Note: the PDK is modified. The flow below ran on ASAP7 with modified .lib files, in which the cells' delays, pin capacitances and power were randomly rescaled. The results are therefore not those of the original ASAP7. The other PDK files (.lef, .gds, wire RC) are unchanged.

**config.mk**
```make
export PLATFORM = asap7
export DESIGN_NAME = led_activity_array_flat
export DESIGN_NICKNAME = d
export VERILOG_FILES = /design/src/rtl/led_pkg.sv /design/src/rtl/led_activity_array_if.sv /design/src/rtl/led_channel.sv /design/src/rtl/led_activity_array.sv /design/src/flat_wrapper.sv
export SDC_FILE = /design/constraint.sdc
export NUM_CORES = 1
export LEC_CHECK = 0
export BUFFER_PORTS_ARGS = -buffer_cell BUFx2_ASAP7_75t_R
export CAP_MARGIN = 10
export CORE_UTILIZATION = 58
export CORNER = TC
export CTS_CLUSTER_DIAMETER = 30
export CTS_CLUSTER_SIZE = 24
export DETAILED_ROUTE_END_ITERATION = 8
export GPL_TIMING_DRIVEN = 0
export PLACE_DENSITY = 0.84
export SYNTH_ARGS = -nofsm -noshare
export SYNTH_HDL_FRONTEND = slang
export SYNTH_SLANG_ARGS = --single-unit
export TC_NLDM_LIB_FILES = /design/modified/asap7sc7p5t_AO_RVT_TT_nldm_211120.lib /design/modified/asap7sc7p5t_INVBUF_RVT_TT_nldm_220122.lib /design/modified/asap7sc7p5t_OA_RVT_TT_nldm_211120.lib /design/modified/asap7sc7p5t_SIMPLE_RVT_TT_nldm_211120.lib /design/modified/asap7sc7p5t_SEQ_RVT_TT_nldm_220123.lib
```
**constraint.sdc**
```tcl
# times in ps, capacitances in fF
create_clock -name clk -period 465 [get_ports clk]
set_input_delay 46.5 -clock clk [delete_from_list [all_inputs] [get_ports clk]]
set_output_delay 46.5 -clock clk [all_outputs]
set_load 1 [all_outputs]
```
**src/rtl/led_pkg.sv**
```systemverilog
// led_pkg: shared state encoding, mode constants and helpers for the LED activity array
package led_pkg;
  typedef enum logic [1:0] {LED_IDLE, LED_ON, LED_GAP} led_state_t;
  localparam logic LED_MODE_STRETCH = 1'b0;
  localparam logic LED_MODE_BLINK = 1'b1;
  function automatic longint unsigned led_max(input longint unsigned a, input longint unsigned b);
    return a > b ? a : b;
  endfunction
endpackage

```
**src/rtl/led_activity_array_if.sv**
```systemverilog
// led_activity_array_if: channel inputs, global controls and LED drive bundle
interface led_activity_array_if #(parameter int N_CH = 4);
  logic [N_CH-1:0] in;
  logic [N_CH-1:0] mode;
  logic enable;
  logic lamp_test;
  logic [N_CH-1:0] out;
  modport master(output in, mode, enable, lamp_test, input out);
  modport slave(input in, mode, enable, lamp_test, output out);
endinterface

```
**src/rtl/led_channel.sv**
```systemverilog
// led_channel: synchroniser, edge detect and STRETCH/BLINK pulse FSM for one LED
module led_channel
  import led_pkg::*;
#(
  parameter int HIGH_TIME = 1_500_000,
  parameter int MIN_OFF = 250_000,
  parameter int CNT_W = 32
) (
  input  logic clk,
  input  logic reset_n,
  input  logic in,
  input  logic mode,
  input  logic enable,
  output logic on
);
  logic s1, s2, s2_d, ev;
  logic md, md_n, pend, pend_n;
  logic [CNT_W-1:0] cnt, cnt_n;
  led_state_t st, st_n;
  localparam logic [CNT_W-1:0] HI_LOAD = CNT_W'(HIGH_TIME - 1);
  localparam logic [CNT_W-1:0] OFF_LOAD = CNT_W'(MIN_OFF - 1);
  assign ev = s2 & ~s2_d;
  // next-state is exported so the top output register sees ON on the same edge the FSM enters it
  assign on = st_n == LED_ON;
  // next-state: disable wins, otherwise mode-dependent hold/blink sequencing
  always_comb begin
    st_n = st;
    cnt_n = cnt;
    pend_n = pend;
    md_n = md;
    if (!enable) begin
      st_n = LED_IDLE;
      cnt_n = '0;
      pend_n = 1'b0;
    end else begin
      case (st)
        LED_IDLE: if (ev) begin
          st_n = LED_ON;
          cnt_n = HI_LOAD;
          md_n = mode;
        end
        LED_ON: if (md == LED_MODE_STRETCH) begin
          st_n = (!ev && cnt == '0) ? LED_IDLE : LED_ON;
          cnt_n = ev ? HI_LOAD : (cnt == '0 ? cnt : cnt - CNT_W'(1));
        end else begin
          pend_n = pend | ev;
          st_n = cnt == '0 ? LED_GAP : LED_ON;
          cnt_n = cnt == '0 ? OFF_LOAD : cnt - CNT_W'(1);
        end
        LED_GAP: if (cnt == '0) begin
          st_n = (pend | ev) ? LED_ON : LED_IDLE;
          cnt_n = (pend | ev) ? HI_LOAD : '0;
          pend_n = 1'b0;
        end else begin
          pend_n = pend | ev;
          cnt_n = cnt - CNT_W'(1);
        end
        default: begin
          st_n = LED_IDLE;
          cnt_n = '0;
          pend_n = 1'b0;
        end
      endcase
    end
  end
  // synchroniser, edge register and FSM state; sync path runs regardless of enable
  always_ff @(posedge clk or negedge reset_n) begin
    if (!reset_n) begin
      s1 <= 1'b0;
      s2 <= 1'b0;
      s2_d <= 1'b0;
      st <= LED_IDLE;
      cnt <= '0;
      pend <= 1'b0;
      md <= LED_MODE_STRETCH;
    end else begin
      s1 <= in;
      s2 <= s1;
      s2_d <= s2;
      st <= st_n;
      cnt <= cnt_n;
      pend <= pend_n;
      md <= md_n;
    end
  end
endmodule

```
**src/rtl/led_activity_array.sv**
```systemverilog
// led_activity_array: N_CH independent LED pulse stretchers with global enable and lamp test
module led_activity_array
  import led_pkg::*;
#(
  parameter int N_CH = 4,
  parameter int HIGH_TIME = 1_500_000,
  parameter int MIN_OFF = 250_000,
  parameter int CNT_W = 32
) (
  input logic clk,
  input logic reset_n,
  led_activity_array_if.slave bus
);
  logic [N_CH-1:0] on, out_q;
  if ((led_max(longint'(HIGH_TIME), longint'(MIN_OFF)) >> CNT_W) != 0) begin : g_bad_cnt_w
    $error("CNT_W too small for HIGH_TIME/MIN_OFF");
  end
  for (genvar i = 0; i < N_CH; i++) begin : g_ch
    led_channel #(.HIGH_TIME(HIGH_TIME), .MIN_OFF(MIN_OFF), .CNT_W(CNT_W)) u_ch (
      .clk(clk),
      .reset_n(reset_n),
      .in(bus.in[i]),
      .mode(bus.mode[i]),
      .enable(bus.enable),
      .on(on[i])
    );
  end
  // LED output register; lamp test forces every LED on, even while disabled
  always_ff @(posedge clk or negedge reset_n) begin
    if (!reset_n) out_q <= '0;
    else out_q <= on | {N_CH{bus.lamp_test}};
  end
  assign bus.out = out_q;
endmodule

```
**src/flat_wrapper.sv**
```systemverilog
// flat-port wrapper written by rule: the top's interface ports become plain ports
module led_activity_array_flat import led_pkg::*;
#(
  parameter int N_CH = 4,
  parameter int HIGH_TIME = 1_500_000,
  parameter int MIN_OFF = 250_000,
  parameter int CNT_W = 32
)
  (clk, reset_n, bus_in, bus_mode, bus_enable, bus_lamp_test, bus_out);
  led_activity_array_if #(.N_CH(N_CH)) bus_i ();
  input logic clk;
  input logic reset_n;
  input wire logic [$bits(bus_i.in)-1:0] bus_in;
  input wire logic [$bits(bus_i.mode)-1:0] bus_mode;
  input wire logic [$bits(bus_i.enable)-1:0] bus_enable;
  input wire logic [$bits(bus_i.lamp_test)-1:0] bus_lamp_test;
  output wire logic [$bits(bus_i.out)-1:0] bus_out;
  assign bus_i.in = bus_in;
  assign bus_i.mode = bus_mode;
  assign bus_i.enable = bus_enable;
  assign bus_i.lamp_test = bus_lamp_test;
  assign bus_out = bus_i.out;
  led_activity_array #(.N_CH(N_CH), .HIGH_TIME(HIGH_TIME), .MIN_OFF(MIN_OFF), .CNT_W(CNT_W)) u_core (.clk(clk), .reset_n(reset_n), .bus(bus_i));
endmodule
```
**asap7_excerpts/config.mk**
```make
# Excerpt of asap7/config.mk
# The design's config.mk overrides what is set with ?=.
export DONT_USE_CELLS          = *x1p*_ASAP7* *xp*_ASAP7*
export DONT_USE_CELLS          += SDF* ICG*
export IO_PLACER_H             ?= M4
export IO_PLACER_V             ?= M5
export PLACE_DENSITY ?= 0.60
export MIN_ROUTING_LAYER       ?= M2
export MIN_CLK_ROUTING_LAYER   ?= M4
export MAX_ROUTING_LAYER       ?= M7
```
**asap7_excerpts/tech.lef**
```lef
# Excerpt of asap7/lef/asap7_tech_1x_201209.lef
LAYER M2
  TYPE ROUTING ;
  DIRECTION HORIZONTAL ;
  WIDTH 0.018 ;
  PITCH 0.045 0.036 ;
END M2
LAYER M3
  TYPE ROUTING ;
  DIRECTION VERTICAL ;
  PITCH 0.036 ;
  WIDTH 0.018 ;
END M3
LAYER M4
  TYPE ROUTING ;
  DIRECTION HORIZONTAL ;
  PITCH 0.048 ;
  WIDTH 0.024 ;
END M4
LAYER M5
  TYPE ROUTING ;
  DIRECTION VERTICAL ;
  PITCH 0.048 ;
  WIDTH 0.024 ;
END M5
LAYER M6
  TYPE ROUTING ;
  DIRECTION HORIZONTAL ;
  PITCH 0.064 ;
  WIDTH 0.032 ;
END M6
LAYER M7
  TYPE ROUTING ;
  DIRECTION VERTICAL ;
  PITCH 0.064 ;
  WIDTH 0.032 ;
  TYPE ROUTING ;
  DIRECTION VERTICAL ;
END M7
# Excerpt of asap7/lef/asap7sc7p5t_28_R_1x_220121a.lef
SITE asap7sc7p5t
  CLASS CORE ;
  SIZE 0.054 BY 0.270 ;
END asap7sc7p5t
```
**asap7_excerpts/setRC.tcl**
```tcl
# Excerpt of asap7/setRC.tcl
# Resistance in kohm and capacitance in fF, per um of wire. Final timing uses extracted values instead.
set_layer_rc -layer M2 -resistance 4.62311E-02 -capacitance 1.84542E-01
set_layer_rc -layer M3 -resistance 3.63251E-02 -capacitance 1.53955E-01
set_layer_rc -layer M4 -resistance 2.03083E-02 -capacitance 1.89434E-01
set_layer_rc -layer M5 -resistance 1.93005E-02 -capacitance 1.71593E-01
set_layer_rc -layer M6 -resistance 1.18619E-02 -capacitance 1.76146E-01
set_layer_rc -layer M7 -resistance 1.25311E-02 -capacitance 1.47030E-01
set_wire_rc -signal -resistance 3.23151E-02 -capacitance 1.73323E-01
set_wire_rc -clock -resistance 5.13971E-02 -capacitance 1.44549E-01
```
**asap7_excerpts/modified/cells.lib**
```liberty
/* modified .lib (not the original values) */
/* An excerpt, not the whole library; the values are the modified ones that the flow read. Cells:
   for some kinds of gate, the type with the most instances after synthesis. It also covers part of
   the worst setup path after synthesis. Delay tables are given for some arcs of that path, cut to
   the rows and columns near its slews and loads. Further tables are examples, with their first few
   index points only. All files have the units and conditions of the first. Everything else is left
   out. */
/* /design/modified/asap7sc7p5t_AO_RVT_TT_nldm_211120.lib (modified) */
library (asap7sc7p5t_AO_RVT_TT_nldm_211120) {
  delay_model : table_lookup;
  capacitive_load_unit (1,ff);
  leakage_power_unit : "1pW";
  time_unit : "1ps";
  voltage_unit : "1V";
  nom_voltage : 0.7;
  lu_table_template (delay_template_7x7_x1) {
    variable_1 : input_net_transition;
    variable_2 : total_output_net_capacitance;
  }
  power_lut_template (power_template_7x7_x1) {
    variable_1 : input_transition_time;
    variable_2 : total_output_net_capacitance;
  }
  cell (AO21x1_ASAP7_75t_R) {
    area : 0.08748;
    leakage_power () {
      value : 72.7998;
    }
    pin (Y) {
      direction : output;
      function : "(A1 * A2) + (B)";
      max_capacitance : 46.08;
      timing () {
        related_pin : "A1";
        timing_sense : positive_unate;
        timing_type : combinational;
        cell_fall (delay_template_7x7_x1) {
          index_1 ("20, 40");
          index_2 ("0.72, 1.44");
          values ( \
            "32.4883, 36.5181", \
            "39.7931, 43.9601" \
          );
        }
      }
      internal_power () {
        related_pin : "B";
        when : "(!A1 * !A2)";
        rise_power (power_template_7x7_x1) {
          index_1 ("5, 10");
          index_2 ("0.72, 1.44, 2.88");
          values ( \
            "0.102083, 0.106177, 0.109529", \
            "0.0978811, 0.101744, 0.10522" \
          );
        }
      }
    }
    pin (A1) {
      direction : input;
      capacitance : 0.711712;
      rise_capacitance : 0.711712;
      fall_capacitance : 0.700773;
    }
    pin (A2) {
      direction : input;
      capacitance : 0.729626;
      rise_capacitance : 0.729626;
      fall_capacitance : 0.729101;
    }
    pin (B) {
      direction : input;
      capacitance : 0.730543;
      rise_capacitance : 0.722573;
      fall_capacitance : 0.730543;
    }
  }
  cell (AOI21x1_ASAP7_75t_R) {
    area : 0.11664;
    pin (Y) {
      direction : output;
      function : "(!A1 * !B) + (!A2 * !B)";
      max_capacitance : 23.04;
      timing () {
        related_pin : "A1";
        timing_sense : negative_unate;
        timing_type : combinational;
        cell_fall (delay_template_7x7_x1) {
          index_1 ("20, 40, 80");
          index_2 ("2.88, 5.76, 11.52");
          values ( \
            "25.5634, 36.3964, 58.1455", \
            "33.325, 45.5248, 67.1859", \
            "43.4729, 59.9109, 85.2163" \
          );
        }
      }
    }
    pin (A1) {
      direction : input;
      capacitance : 1.42403;
      rise_capacitance : 1.4065;
      fall_capacitance : 1.42403;
    }
    pin (A2) {
      direction : input;
      capacitance : 1.23301;
      rise_capacitance : 1.23301;
      fall_capacitance : 1.23196;
    }
    pin (B) {
      direction : input;
      capacitance : 1.45199;
      rise_capacitance : 1.45199;
      fall_capacitance : 1.44947;
    }
  }
}
/* /design/modified/asap7sc7p5t_INVBUF_RVT_TT_nldm_220122.lib (modified) */
library (asap7sc7p5t_INVBUF_RVT_TT_nldm_211120) {
  lu_table_template (delay_template_7x7_x1) {
    variable_1 : input_net_transition;
    variable_2 : total_output_net_capacitance;
  }
  cell (BUFx2_ASAP7_75t_R) {
    area : 0.0729;
    leakage_power () {
      value : 58.6632;
    }
    pin (Y) {
      direction : output;
      function : "A";
      max_capacitance : 92.16;
    }
    pin (A) {
      direction : input;
      capacitance : 0.507565;
      rise_capacitance : 0.507565;
      fall_capacitance : 0.507518;
    }
  }
  cell (BUFx6f_ASAP7_75t_R) {
    area : 0.1458;
    pin (Y) {
      direction : output;
      function : "A";
      max_capacitance : 184.32;
      timing () {
        related_pin : "A";
        timing_sense : positive_unate;
        timing_type : combinational;
        cell_rise (delay_template_7x7_x1) {
          index_1 ("10, 20, 40, 80");
          index_2 ("5.76, 11.52");
          values ( \
            "26.5593, 32.5639", \
            "31.2064, 37.1861", \
            "38.3389, 44.3843", \
            "48.0868, 54.2373" \
          );
        }
        cell_fall (delay_template_7x7_x1) {
          index_1 ("40, 80, 160");
          index_2 ("5.76, 11.52, 23.04");
          values ( \
            "41.7392, 47.2364, 56.7687", \
            "53.7398, 59.4663, 69.2455", \
            "70.0152, 76.2766, 86.4987" \
          );
        }
      }
    }
    pin (A) {
      direction : input;
      capacitance : 1.14273;
      rise_capacitance : 1.14161;
      fall_capacitance : 1.14273;
    }
  }
  cell (INVx1_ASAP7_75t_R) {
    area : 0.04374;
    leakage_power () {
      value : 17.9056;
    }
    pin (Y) {
      direction : output;
      function : "!A";
      max_capacitance : 46.08;
      timing () {
        related_pin : "A";
        timing_sense : negative_unate;
        timing_type : combinational;
        cell_rise (delay_template_7x7_x1) {
          index_1 ("5, 10, 20");
          index_2 ("0.72, 1.44, 2.88");
          values ( \
            "6.56179, 9.34919, 14.7967", \
            "8.26439, 11.0351, 16.4473", \
            "11.0135, 14.5052, 20.1064" \
          );
        }
      }
    }
    pin (A) {
      direction : input;
      capacitance : 0.681921;
      rise_capacitance : 0.681921;
      fall_capacitance : 0.681612;
    }
  }
}
/* /design/modified/asap7sc7p5t_OA_RVT_TT_nldm_211120.lib (modified) */
library (asap7sc7p5t_OA_RVT_TT_nldm_211120) {
  lu_table_template (delay_template_7x7_x1) {
    variable_1 : input_net_transition;
    variable_2 : total_output_net_capacitance;
  }
  power_lut_template (power_template_7x7_x1) {
    variable_1 : input_transition_time;
    variable_2 : total_output_net_capacitance;
  }
  cell (OA21x2_ASAP7_75t_R) {
    area : 0.10206;
    leakage_power () {
      value : 90.6892;
    }
    pin (Y) {
      direction : output;
      function : "(A1 * B) + (A2 * B)";
      max_capacitance : 92.16;
      timing () {
        related_pin : "A1";
        timing_sense : positive_unate;
        timing_type : combinational;
        cell_rise (delay_template_7x7_x1) {
          index_1 ("5, 10, 20");
          index_2 ("1.44, 2.88, 5.76");
          values ( \
            "35.7593, 42.0116, 52.8634", \
            "38.3377, 44.5857, 55.4241", \
            "43.9498, 50.1029, 60.9603" \
          );
        }
      }
      internal_power () {
        related_pin : "B";
        when : "(!A1 * A2)";
        rise_power (power_template_7x7_x1) {
          index_1 ("5, 10, 20");
          index_2 ("1.44, 2.88");
          values ( \
            "0.140738, 0.147539", \
            "0.137738, 0.144334", \
            "0.134347, 0.137401" \
          );
        }
      }
    }
    pin (A1) {
      direction : input;
      capacitance : 0.709996;
      rise_capacitance : 0.700346;
      fall_capacitance : 0.709996;
    }
    pin (A2) {
      direction : input;
      capacitance : 0.74866;
      rise_capacitance : 0.747423;
      fall_capacitance : 0.74866;
    }
    pin (B) {
      direction : input;
      capacitance : 0.732997;
      rise_capacitance : 0.732997;
      fall_capacitance : 0.723342;
    }
  }
}
/* /design/modified/asap7sc7p5t_SIMPLE_RVT_TT_nldm_211120.lib (modified) */
library (asap7sc7p5t_SIMPLE_RVT_TT_nldm_211120) {
  lu_table_template (delay_template_7x7_x1) {
    variable_1 : input_net_transition;
    variable_2 : total_output_net_capacitance;
  }
  cell (AND2x2_ASAP7_75t_R) {
    area : 0.08748;
    leakage_power () {
      value : 61.4123;
    }
    pin (Y) {
      direction : output;
      function : "(A * B)";
      max_capacitance : 92.16;
    }
    pin (A) {
      direction : input;
      capacitance : 0.647657;
      rise_capacitance : 0.647657;
      fall_capacitance : 0.629938;
    }
    pin (B) {
      direction : input;
      capacitance : 0.705271;
      rise_capacitance : 0.704874;
      fall_capacitance : 0.705271;
    }
  }
  cell (AND4x1_ASAP7_75t_R) {
    area : 0.10206;
    pin (Y) {
      direction : output;
      function : "(A * B * C * D)";
      max_capacitance : 46.08;
      timing () {
        related_pin : "B";
        timing_sense : positive_unate;
        timing_type : combinational;
        cell_rise (delay_template_7x7_x1) {
          index_1 ("40, 80, 160");
          index_2 ("1.44, 2.88, 5.76");
          values ( \
            "49.3882, 57.8921, 73.2221", \
            "57.4539, 66.4148, 81.9921", \
            "68.9686, 77.9773, 93.6263" \
          );
        }
      }
      timing () {
        related_pin : "C";
        timing_sense : positive_unate;
        timing_type : combinational;
        cell_rise (delay_template_7x7_x1) {
          index_1 ("20, 40, 80");
          index_2 ("0.72, 1.44");
          values ( \
            "39.6464, 44.7882", \
            "43.7906, 48.9806", \
            "50.1176, 55.4491" \
          );
        }
      }
    }
    pin (A) {
      direction : input;
      capacitance : 0.796791;
      rise_capacitance : 0.79524;
      fall_capacitance : 0.796791;
    }
    pin (B) {
      direction : input;
      capacitance : 0.740378;
      rise_capacitance : 0.740378;
      fall_capacitance : 0.725166;
    }
    pin (C) {
      direction : input;
      capacitance : 0.736067;
      rise_capacitance : 0.736067;
      fall_capacitance : 0.718361;
    }
    pin (D) {
      direction : input;
      capacitance : 0.760824;
      rise_capacitance : 0.760824;
      fall_capacitance : 0.743435;
    }
  }
  cell (NAND2x1_ASAP7_75t_R) {
    area : 0.08748;
    leakage_power () {
      value : 56.566;
    }
    pin (Y) {
      direction : output;
      function : "(!A) + (!B)";
      max_capacitance : 46.08;
      timing () {
        related_pin : "A";
        timing_sense : negative_unate;
        timing_type : combinational;
        cell_rise (delay_template_7x7_x1) {
          index_1 ("5, 10");
          index_2 ("0.72, 1.44, 2.88");
          values ( \
            "9.96202, 12.8076, 18.3579", \
            "11.6088, 14.5478, 20.0796" \
          );
        }
      }
    }
    pin (A) {
      direction : input;
      capacitance : 1.00999;
      rise_capacitance : 1.00999;
      fall_capacitance : 0.97305;
    }
    pin (B) {
      direction : input;
      capacitance : 1.01014;
      rise_capacitance : 1.00862;
      fall_capacitance : 1.01014;
    }
  }
  cell (NOR2x1_ASAP7_75t_R) {
    area : 0.08748;
    leakage_power () {
      value : 63.1884;
    }
    pin (Y) {
      direction : output;
      function : "(!A * !B)";
      max_capacitance : 46.08;
      timing () {
        related_pin : "A";
        timing_sense : negative_unate;
        timing_type : combinational;
        cell_rise (delay_template_7x7_x1) {
          index_1 ("5, 10");
          index_2 ("0.72, 1.44, 2.88");
          values ( \
            "16.1433, 21.0234, 30.6372", \
            "18.7586, 23.6773, 33.3411" \
          );
        }
      }
    }
    pin (A) {
      direction : input;
      capacitance : 1.27173;
      rise_capacitance : 1.22395;
      fall_capacitance : 1.27173;
    }
    pin (B) {
      direction : input;
      capacitance : 1.29182;
      rise_capacitance : 1.29182;
      fall_capacitance : 1.28868;
    }
  }
  cell (OR3x1_ASAP7_75t_R) {
    area : 0.08748;
    leakage_power () {
      value : 72.1141;
    }
    pin (Y) {
      direction : output;
      function : "(A) + (B) + (C)";
      max_capacitance : 46.08;
      timing () {
        related_pin : "A";
        timing_sense : positive_unate;
        timing_type : combinational;
        cell_rise (delay_template_7x7_x1) {
          index_1 ("5, 10, 20");
          index_2 ("0.72, 1.44");
          values ( \
            "15.3004, 18.8197", \
            "17.2275, 20.7401", \
            "20.5337, 24.0549" \
          );
        }
      }
    }
    pin (A) {
      direction : input;
      capacitance : 0.644745;
      rise_capacitance : 0.644745;
      fall_capacitance : 0.642459;
    }
    pin (B) {
      direction : input;
      capacitance : 0.602838;
      rise_capacitance : 0.5905;
      fall_capacitance : 0.602838;
    }
    pin (C) {
      direction : input;
      capacitance : 0.603149;
      rise_capacitance : 0.589661;
      fall_capacitance : 0.603149;
    }
  }
  cell (TIEHIx1_ASAP7_75t_R) {
    area : 0.04374;
    leakage_power () {
      value : 0.552405;
    }
    pin (H) {
      direction : output;
      function : "1";
    }
  }
  cell (XNOR2x2_ASAP7_75t_R) {
    area : 0.16038;
    leakage_power () {
      value : 144.288;
    }
    pin (Y) {
      direction : output;
      function : "(A * B) + (!A * !B)";
      max_capacitance : 92.16;
      timing () {
        related_pin : "A";
        timing_sense : positive_unate;
        timing_type : combinational;
        when : "B";
        cell_rise (delay_template_7x7_x1) {
          index_1 ("5, 10");
          index_2 ("1.44, 2.88");
          values ( \
            "28.377, 33.166", \
            "29.8732, 34.6616" \
          );
        }
      }
    }
    pin (A) {
      direction : input;
      capacitance : 0.924022;
      rise_capacitance : 0.919973;
      fall_capacitance : 0.924022;
    }
    pin (B) {
      direction : input;
      capacitance : 0.893331;
      rise_capacitance : 0.893331;
      fall_capacitance : 0.793982;
    }
  }
}
/* /design/modified/asap7sc7p5t_SEQ_RVT_TT_nldm_220123.lib (modified) */
library (asap7sc7p5t_SEQ_RVT_TT_nldm_220123) {
  lu_table_template (delay_template_7x7) {
    variable_1 : input_net_transition;
    variable_2 : total_output_net_capacitance;
  }
  power_lut_template (passive_power_template_7x1) {
    variable_1 : input_transition_time;
  }
  cell (DFFASRHQNx1_ASAP7_75t_R) {
    area : 0.37908;
    leakage_power () {
      value : 201.988;
    }
    pin (QN) {
      direction : output;
      function : "IQN";
      max_capacitance : 46.08;
      timing () {
        related_pin : "CLK";
        timing_sense : non_unate;
        timing_type : rising_edge;
        cell_rise (delay_template_7x7) {
          index_1 ("5, 10");
          index_2 ("1.44, 2.88, 5.76, 11.52");
          values ( \
            "84.7089, 97.5024, 118.663, 155.081", \
            "87.2934, 100.096, 121.258, 157.675" \
          );
        }
      }
    }
    pin (CLK) {
      direction : input;
      capacitance : 0.444383;
      rise_capacitance : 0.444383;
      fall_capacitance : 0.442652;
      internal_power () {
        when : "(!D * !RESETN * !SETN * !QN)";
        rise_power (passive_power_template_7x1) {
          index_1 ("5, 10, 20");
          values ( \
            "0.221622, 0.21921, 0.215159" \
          );
        }
      }
    }
    pin (D) {
      direction : input;
      capacitance : 0.539212;
      rise_capacitance : 0.539212;
      fall_capacitance : 0.536405;
    }
    pin (RESETN) {
      direction : input;
      capacitance : 0.710198;
      rise_capacitance : 0.710198;
      fall_capacitance : 0.707831;
    }
    pin (SETN) {
      direction : input;
      capacitance : 1.03627;
      rise_capacitance : 1.03415;
      fall_capacitance : 1.03627;
    }
    ff (IQN,IQNN) {
      clear : "!SETN";
      clocked_on : "CLK";
      next_state : "!D";
      preset : "!RESETN";
    }
  }
}
```
Results with the modified .lib:
=== Yosys cells after proc, flatten, opt, wreduce, memory -nomap -nowiden ===
Cells that the tools add are included.

* Register bits: 160
* Word-level logic and storage cells: 186
* Input port bits: 12
* Output and inout port bits: 4

* Muxes and demuxes: 84
* Reductions and logical operators: 28
* Bitwise logic cells: 13
* Equal/unequal tests: 28
* $add $sub $neg: 4

{| class="wikitable"
|+ Operators with widths
! kind !! number
|-
| $mux 32 || 28
|-
| $pmux 32 s3 || 4
|-
| $logic_not 32->1 || 4
|-
| $sub 32x1->32 const B || 4
|-
| $mux 21 || 4
|-
| $mux 2 || 20
|-
| $ne 3x3->1 const B || 8
|-
| $pmux 2 s3 || 4
|-
| $mux 1 || 20
|-
| $ne 5x5->1 const B || 4
|-
| $eq 2x1->1 const B || 8
|-
| $reduce_and 2->1 || 8
|-
| $pmux 1 s3 || 4
|-
| $reduce_and 3->1 || 4
|-
| $eq 2x2->1 const B || 4
|-
| $logic_not 2->1 || 4
|-
| $ne 2x2->1 const B || 4
|-
| $and 1x1->1 || 4
|-
| $logic_and 1x1->1 || 4
|-
| $logic_not 1->1 || 4
|-
| $not 1->1 || 4
|-
| $or 1x1->1 || 4
|-
| $or 4x4->4 || 1
|}

=== Logic depth before layout (Yosys ltp) ===
* Depth in word-level cells: 10
* Gate-level depth with buffers: 10
* Depth with buffers taken out: 6

=== By module ===
A second synthesis with hierarchy kept.

* Cell total of the unflattened synthesis: 1130
* Area, all modules: 160.847 um^2

{| class="wikitable"
|+ Modules (own cells, without submodules)
! module !! seq. area each (um^2) !! instances !! area each (um^2) !! cells each
|-
| led_channel (u_core.g_ch[0].u_ch ...) || 14.784 || 3 || 39.483 || 279
|-
| led_channel (u_core.g_ch[3].u_ch) || 14.784 || 1 || 40.314 || 280
|-
| led_activity_array || 1.516 || 1 || 2.085 || 13
|}

=== Worst setup path before layout ===
No wires, ideal clock.

* Kind: reg-to-reg
* Start: reg u_core.g_ch[0].u_ch.cnt[17]
* End: reg u_core.g_ch[0].u_ch.cnt[25]
* Period minus slack after synthesis: 519.6 ps
* Buffers on the path: 2
* Stages on the path, launching flop included: 9
* Slack: -54.6 ps
* Library setup time: 40.0 ps
* Required time: 425.0 ps
* Data arrival time: 479.6 ps
* Cell sequence: DFFASRHQNx1 AND4x1 AND4x1 BUFx6f AO22x2 AOI21x1 BUFx6f AO21x1 AOI21x1

* Cells in the longest elaborated chain, start to end: 6
* Elaborated cells between the ends (all ways): 11
* Classes of those cells: add/sub: 1; eq/ne: 1; mux: 7; reduce/logical: 2

{| class="wikitable"
|+ RTL lines
! item !! line !! text
|-
| start: declaration || led_channel.sv:18 || <nowiki>logic [CNT_W-1:0] cnt, cnt_n;</nowiki>
|-
| start signal: assignment || led_channel.sv:81 || <nowiki>cnt <= cnt_n;</nowiki>
|-
| $sub 32x1->32 || led_channel.sv:44, led_channel.sv:48, led_channel.sv:56 ||
|-
| $mux 32 (2 in a row) || led_channel.sv:44 || <nowiki>cnt_n = ev ? HI_LOAD : (cnt == '0 ? cnt : cnt - CNT_W'(1));</nowiki>
|-
| $mux 32 || led_channel.sv:42 || <nowiki>LED_ON: if (md == LED_MODE_STRETCH) begin</nowiki>
|-
| $pmux 32 s3 || led_channel.sv:36 || <nowiki>case (st)</nowiki>
|-
| $mux 32 || led_channel.sv:31 || <nowiki>if (!enable) begin</nowiki>
|}

Parallel ways exist; a longest one is shown, timed or not. The select of a mux whose other input is x is not followed.
A chain may end at the register's enable or synchronous reset.

=== Final worst setup path ===
* Start: reg u_core.g_ch[1].u_ch.md
* End: reg u_core.g_ch[1].u_ch.cnt[6]

* Cells in the longest elaborated chain, start to end: 3
* Elaborated cells between the ends (all ways): 5
* Classes of those cells: eq/ne: 1; mux: 3; reduce/logical: 1

{| class="wikitable"
|+ RTL lines
! item !! line !! text
|-
| start: declaration || led_channel.sv:17 || <nowiki>logic md, md_n, pend, pend_n;</nowiki>
|-
| start signal: assignment || led_channel.sv:83 || <nowiki>md <= md_n;</nowiki>
|-
| $mux 32 || led_channel.sv:42 ||
|-
| $pmux 32 s3 || led_channel.sv:36 ||
|-
| $mux 32 || led_channel.sv:31 ||
|-
| end signal: assignment || led_channel.sv:81 ||
|-
| end: declaration || led_channel.sv:18 ||
|}

Parallel ways exist; a longest one is shown, timed or not.

=== Use of the excerpt's cells after synthesis ===
{| class="wikitable"
|+ Instances and area
! library cell !! number !! total area (um^2)
|-
| DFFASRHQNx1 || 160 || 60.653
|-
| AO21x1 || 102 || 8.923
|-
| INVx1 || 97 || 4.243
|-
| AND2x2 || 91 || 7.961
|-
| OA21x2 || 79 || 8.063
|-
| NAND2x1 || 72 || 6.299
|-
| AND4x1 || 54 || 5.511
|-
| AOI21x1 || 44 || 5.132
|-
| BUFx2 || 22 || 1.604
|-
| NOR2x1 || 21 || 1.837
|-
| XNOR2x2 || 20 || 3.208
|-
| OR3x1 || 16 || 1.400
|-
| BUFx6f || 14 || 2.041
|-
| TIEHIx1 || 1 || 0.044
|-
| other types (33) || 336 || 40.372
|-
| all cells || 1129 || 157.289
|}

=== Worst setup path after synthesis, arc by arc ===
No wires, ideal clock.

* Kind: reg-to-reg
* Launch clock arrival: 0.0 ps

{| class="wikitable"
|+ Arc by arc
! library cell !! pins !! edges !! slew at the input (ps) !! output load (fF) !! arc delay (ps) !! arrival at the output (ps)
|-
| DFFASRHQNx1 || CLK -> QN || rise -> rise || 0.0 || 4.54 || 107.1 || 107.1
|-
| AND4x1 || B -> Y || rise -> rise || 79.6 || 3.85 || 71.6 || 178.7
|-
| AND4x1 || C -> Y || rise -> rise || 52.4 || 1.14 || 48.8 || 227.5
|-
| BUFx6f || A -> Y || rise -> rise || 23.6 || 8.09 || 34.9 || 262.4
|-
| AO22x2 || B2 -> Y || rise -> rise || 23.1 || 5.00 || 47.2 || 309.6
|-
| AOI21x1 || A1 -> Y || rise -> fall || 37.8 || 9.24 || 57.6 || 367.2
|-
| BUFx6f || A -> Y || fall -> fall || 88.0 || 8.50 || 58.1 || 425.3
|-
| AO21x1 || A1 -> Y || fall -> fall || 24.3 || 1.23 || 36.9 || 462.2
|-
| AOI21x1 || A2 -> Y || fall -> rise || 18.9 || 0.54 || 17.3 || 479.6
|}

* Data arrival time: 479.6 ps
* Required time: 425.0 ps
* Slack: -54.6 ps

Results with the modified .lib:
==> results.yml <==
setup_path:
  critical_path.cell_chain: "BUFx6f > OA211x2 > OAI21x1 > OR5x1 > BUFx6f > OA211x2 > AND2x4 > AOI22x1"
  path_class: "flip-flop to flip-flop"
  crit_path_end: "u_core.g_ch[1].u_ch.cnt[6]"
  startpoint: "u_core.g_ch[1].u_ch.md"
  worstPathArrival_ps: 589
  worstPathMaxFanout: 7
  worstSetupEndpointType: "flip-flop"
  worstSetupStartpointType: "flip-flop"
  cpMaxStageDelayCell: "DFFASRHQNx1"
  crit_required_ps: 558
  worst-path-stages: 8
  ff2ff_setup_slack_ps: -31
  r2r-start: "u_core.g_ch[1].u_ch.md"
  worst-path-buf-inv: 2
  crit_family: "compound AO/OA/AOI/OAI gates"
  r2r_end: "u_core.g_ch[1].u_ch.cnt[6]"
  cp_slowest_stage_delay_ps: 93
  ff2ff_path_depth: 8
die:
  die_h_um: 18.5
  die_w_um: 18.5
  initial_utilization_pct: 59.1
  core_um2: 266
  io_pins: 16
  die_area_um2: 341
  rows: 60
power:
  leakage_nw: 94.5
  report.power.total_mw: 1.12
  power_density_nw_per_um2: 5400
  irDropWorstVdd_mv: 3.25
yosys:
  yosysUniqueCellTypes: 47
  ys_ff_latch: 160
  synthesis.area_um2: 157
  ys.flop_type: "DFFASRHQNx1"
  async_flop_share_pct: 100
  synth_comb_area_leader: "compound AO/OA/AOI/OAI gates"
  synth_commonest_cells: "DFFASRHQNx1, AO21x1, INVx1, AND2x2, OA21x2"
  synth_compound_area_share_pct: 26.3
  synth_xor_area_share_pct: 2.35
  synth_fa_ha_area_share_pct: 0
  synth_top_area_share_pct: 38.6
  syn_area_per_cell_um2: 0.139
  syn_inst: 1129
  yosys_warnings: 1
  yosysMostFrequentCell: "DFFASRHQNx1"
  synthSimpleGateAreaFrac_pct: 25.8
  yosysSeqAreaShare_pct: 38.6
  synth_area_leader_cell: "DFFASRHQNx1"
  netlist_top_cells_area: "DFFASRHQNx1, AO21x1, OA21x2, AND2x2, AND3x1"
placement:
  placed_cell_area_um2: 172
  dp_hpwl_mm: 2.25
  place_inst: 1426
  place_congestion: 0.610
  dp_slack_ps: -94.8
  port_buffers: 15
clocking:
  cts_inserted_buffers: 17
  cts_tree: "built"
  clock_path_buffers: 2
  clockRootBuffer: "BUFx4"
  h-tree-depth: 4
  cts.sinks: 160
  clock_latency_ps: 132
  clkTransAtPathRegs_ps: 27
drt:
  top_layer: "M5"
  drt_iter0_drc: 332
  wl_m2_mm: 1.26
  drc: 0
  vias_per_cell: 8.01
  m4WireLength_um: 502
  wl_m3_mm: 2.12
  antenna_left: 0
  vias: 13800
  drt_pass1_iterations: 4
  drt-total-wl_mm: 3.97
  routedWlPerCell_um: 2.30
outcome:
  violations: "negative setup slack"
  status: "complete, but fails checks"
layout:
  final_util_pct: 77.7
  final_cells: 1727
  finalNetCount: 1606
  drive_gt1_share_pct: 44.1
  syn_to_final_growth_pct: 31.4
  final_area_um2: 207
  antenna_cells: 0
min_path:
  min_path_type: "input port to flip-flop"
timing:
  fmax_ghz: 2.02
  rsz0062_at_grt: "true"
  finalCritPeriodShare_pct: 107
  hold_ws_ps: 10.5
  period_needed_ps: 496
  tns_ps: -1176
  tightest_slew_ps: 127
  finalWorstSetupSlack_ps: -30.6
  maxSlewViolCount: 0
  slew_headroom_pct: 60.2
  skew_ps: 13.4
  hold_viol_final: 0
  finalSetupViolations: 96
grt:
  grt_pass1_wl_mm: 5.94
  grt_pass1_vias: 11800
  grt_max_degree: 59
  overflow: 0
  grt_use_total_pct: 13.1
run:
  maxCapViolCount: 0
[cell families (layout without fill, tap and decap cells)]
group	count (synthesis)	after routing
buffers and inverters	163	481
other	1	160
AOI/OAI and AO/OA	365	365
xor gates and xnor gates	23	23
DFF	160	160
and+or+nand+nor	417	418
[cell type report]
type                       instances  area (um2)
timing repair buffer             300        29.3
tie                              160        7.00
clock inverter                    12        2.04
tap                              120        3.50
inverter                          97        4.24
buffer                            52        6.47
multi-input combinational        806        89.6
fill                            1066        59.3
clock buffer                      20        3.88
sequential                       160        60.7
[repair_timing]
item                                   in CTS  in global routing
cloned                                      7                  2
pin swaps                                  72                 63
setup endpoints to repair                 127                122
endpoints found under the hold margin     159                  3
setup buffers                             179                 64
hold buffers                               30                  1
[worst min-delay path by stage]
stage	slack [ps]	cells after the start	to	start
floorplan	15	0	u_core.bus.out[0]	reset_n
global placement	54	1	u_core.g_ch[0].u_ch.s1	bus_in[0]
detailed placement	54	1	u_core.g_ch[0].u_ch.s1	bus_in[0]
CTS	2	4	u_core.bus.out[1]	bus_lamp_test
global route	7	4	u_core.g_ch[3].u_ch.md	bus_mode[3]
finish	10	4	u_core.g_ch[3].u_ch.md	bus_mode[3]
[worst register-to-register path: stages (launching register included)]
cell	delay, ps
DFFASRHQNx1	93
BUFx6f	33
OA211x2	53
OAI21x1	32
OR5x1	63
BUFx6f	37
OA211x2	76
AND2x4	46
AOI22x1	27
[sequential cells by signal, indices dropped and copies added, names as in the netlist]
name / flops
u_core.g_ch.u_ch.s1: 4
u_core.g_ch.u_ch.st: 8
u_core.g_ch.u_ch.md: 4
u_core.bus.out: 4
u_core.g_ch.u_ch.s2: 4
u_core.g_ch.u_ch.cnt: 128
u_core.g_ch.u_ch.pend: 4
u_core.g_ch.u_ch.s2_d: 4
[layout by cell type (no fill, tap or decap), types with 10 or more instances in the layout]
cell / n
AND4x1: 38
AND2x2: 78
AND5x1: 18
BUFx6f: 64
NOR2x1: 20
AOI22x1: 11
BUFx3: 219
AND3x1: 69
INVx1: 97
NAND2x1: 65
AO221x1: 10
BUFx10: 16
OA21x2: 79
AO32x1: 23
OR2x2: 15
DFFASRHQNx1: 160
BUFx2: 56
AO21x1: 97
XNOR2x2: 20
AND4x2: 22
AND2x4: 16
OAI21x1: 25
OA211x2: 24
OR3x1: 16
AOI21x1: 44
TIEHIx1: 160
OAI22x1: 10
AND5x2: 13
[report_power, final]
part | switching [mW] | total [mW] | internal (mW)
clock network | 0.180 | 0.353 | 0.173
logic | 0.246 | 0.464 | 0.218
registers | 0.0278 | 0.298 | 0.270
total | 0.453 | 1.12 | 0.662
[routing by layer]
layer / vias up / track usage (%)
M1: 4884 / -
M2: 7559 / 30.9
M3: 1287 / 28.3
M4: 97 / 2.32
M5: 0 / 2.01
M6: 0 / 0
M7: - / 0.0331
(Power assumes the default switching activity.)
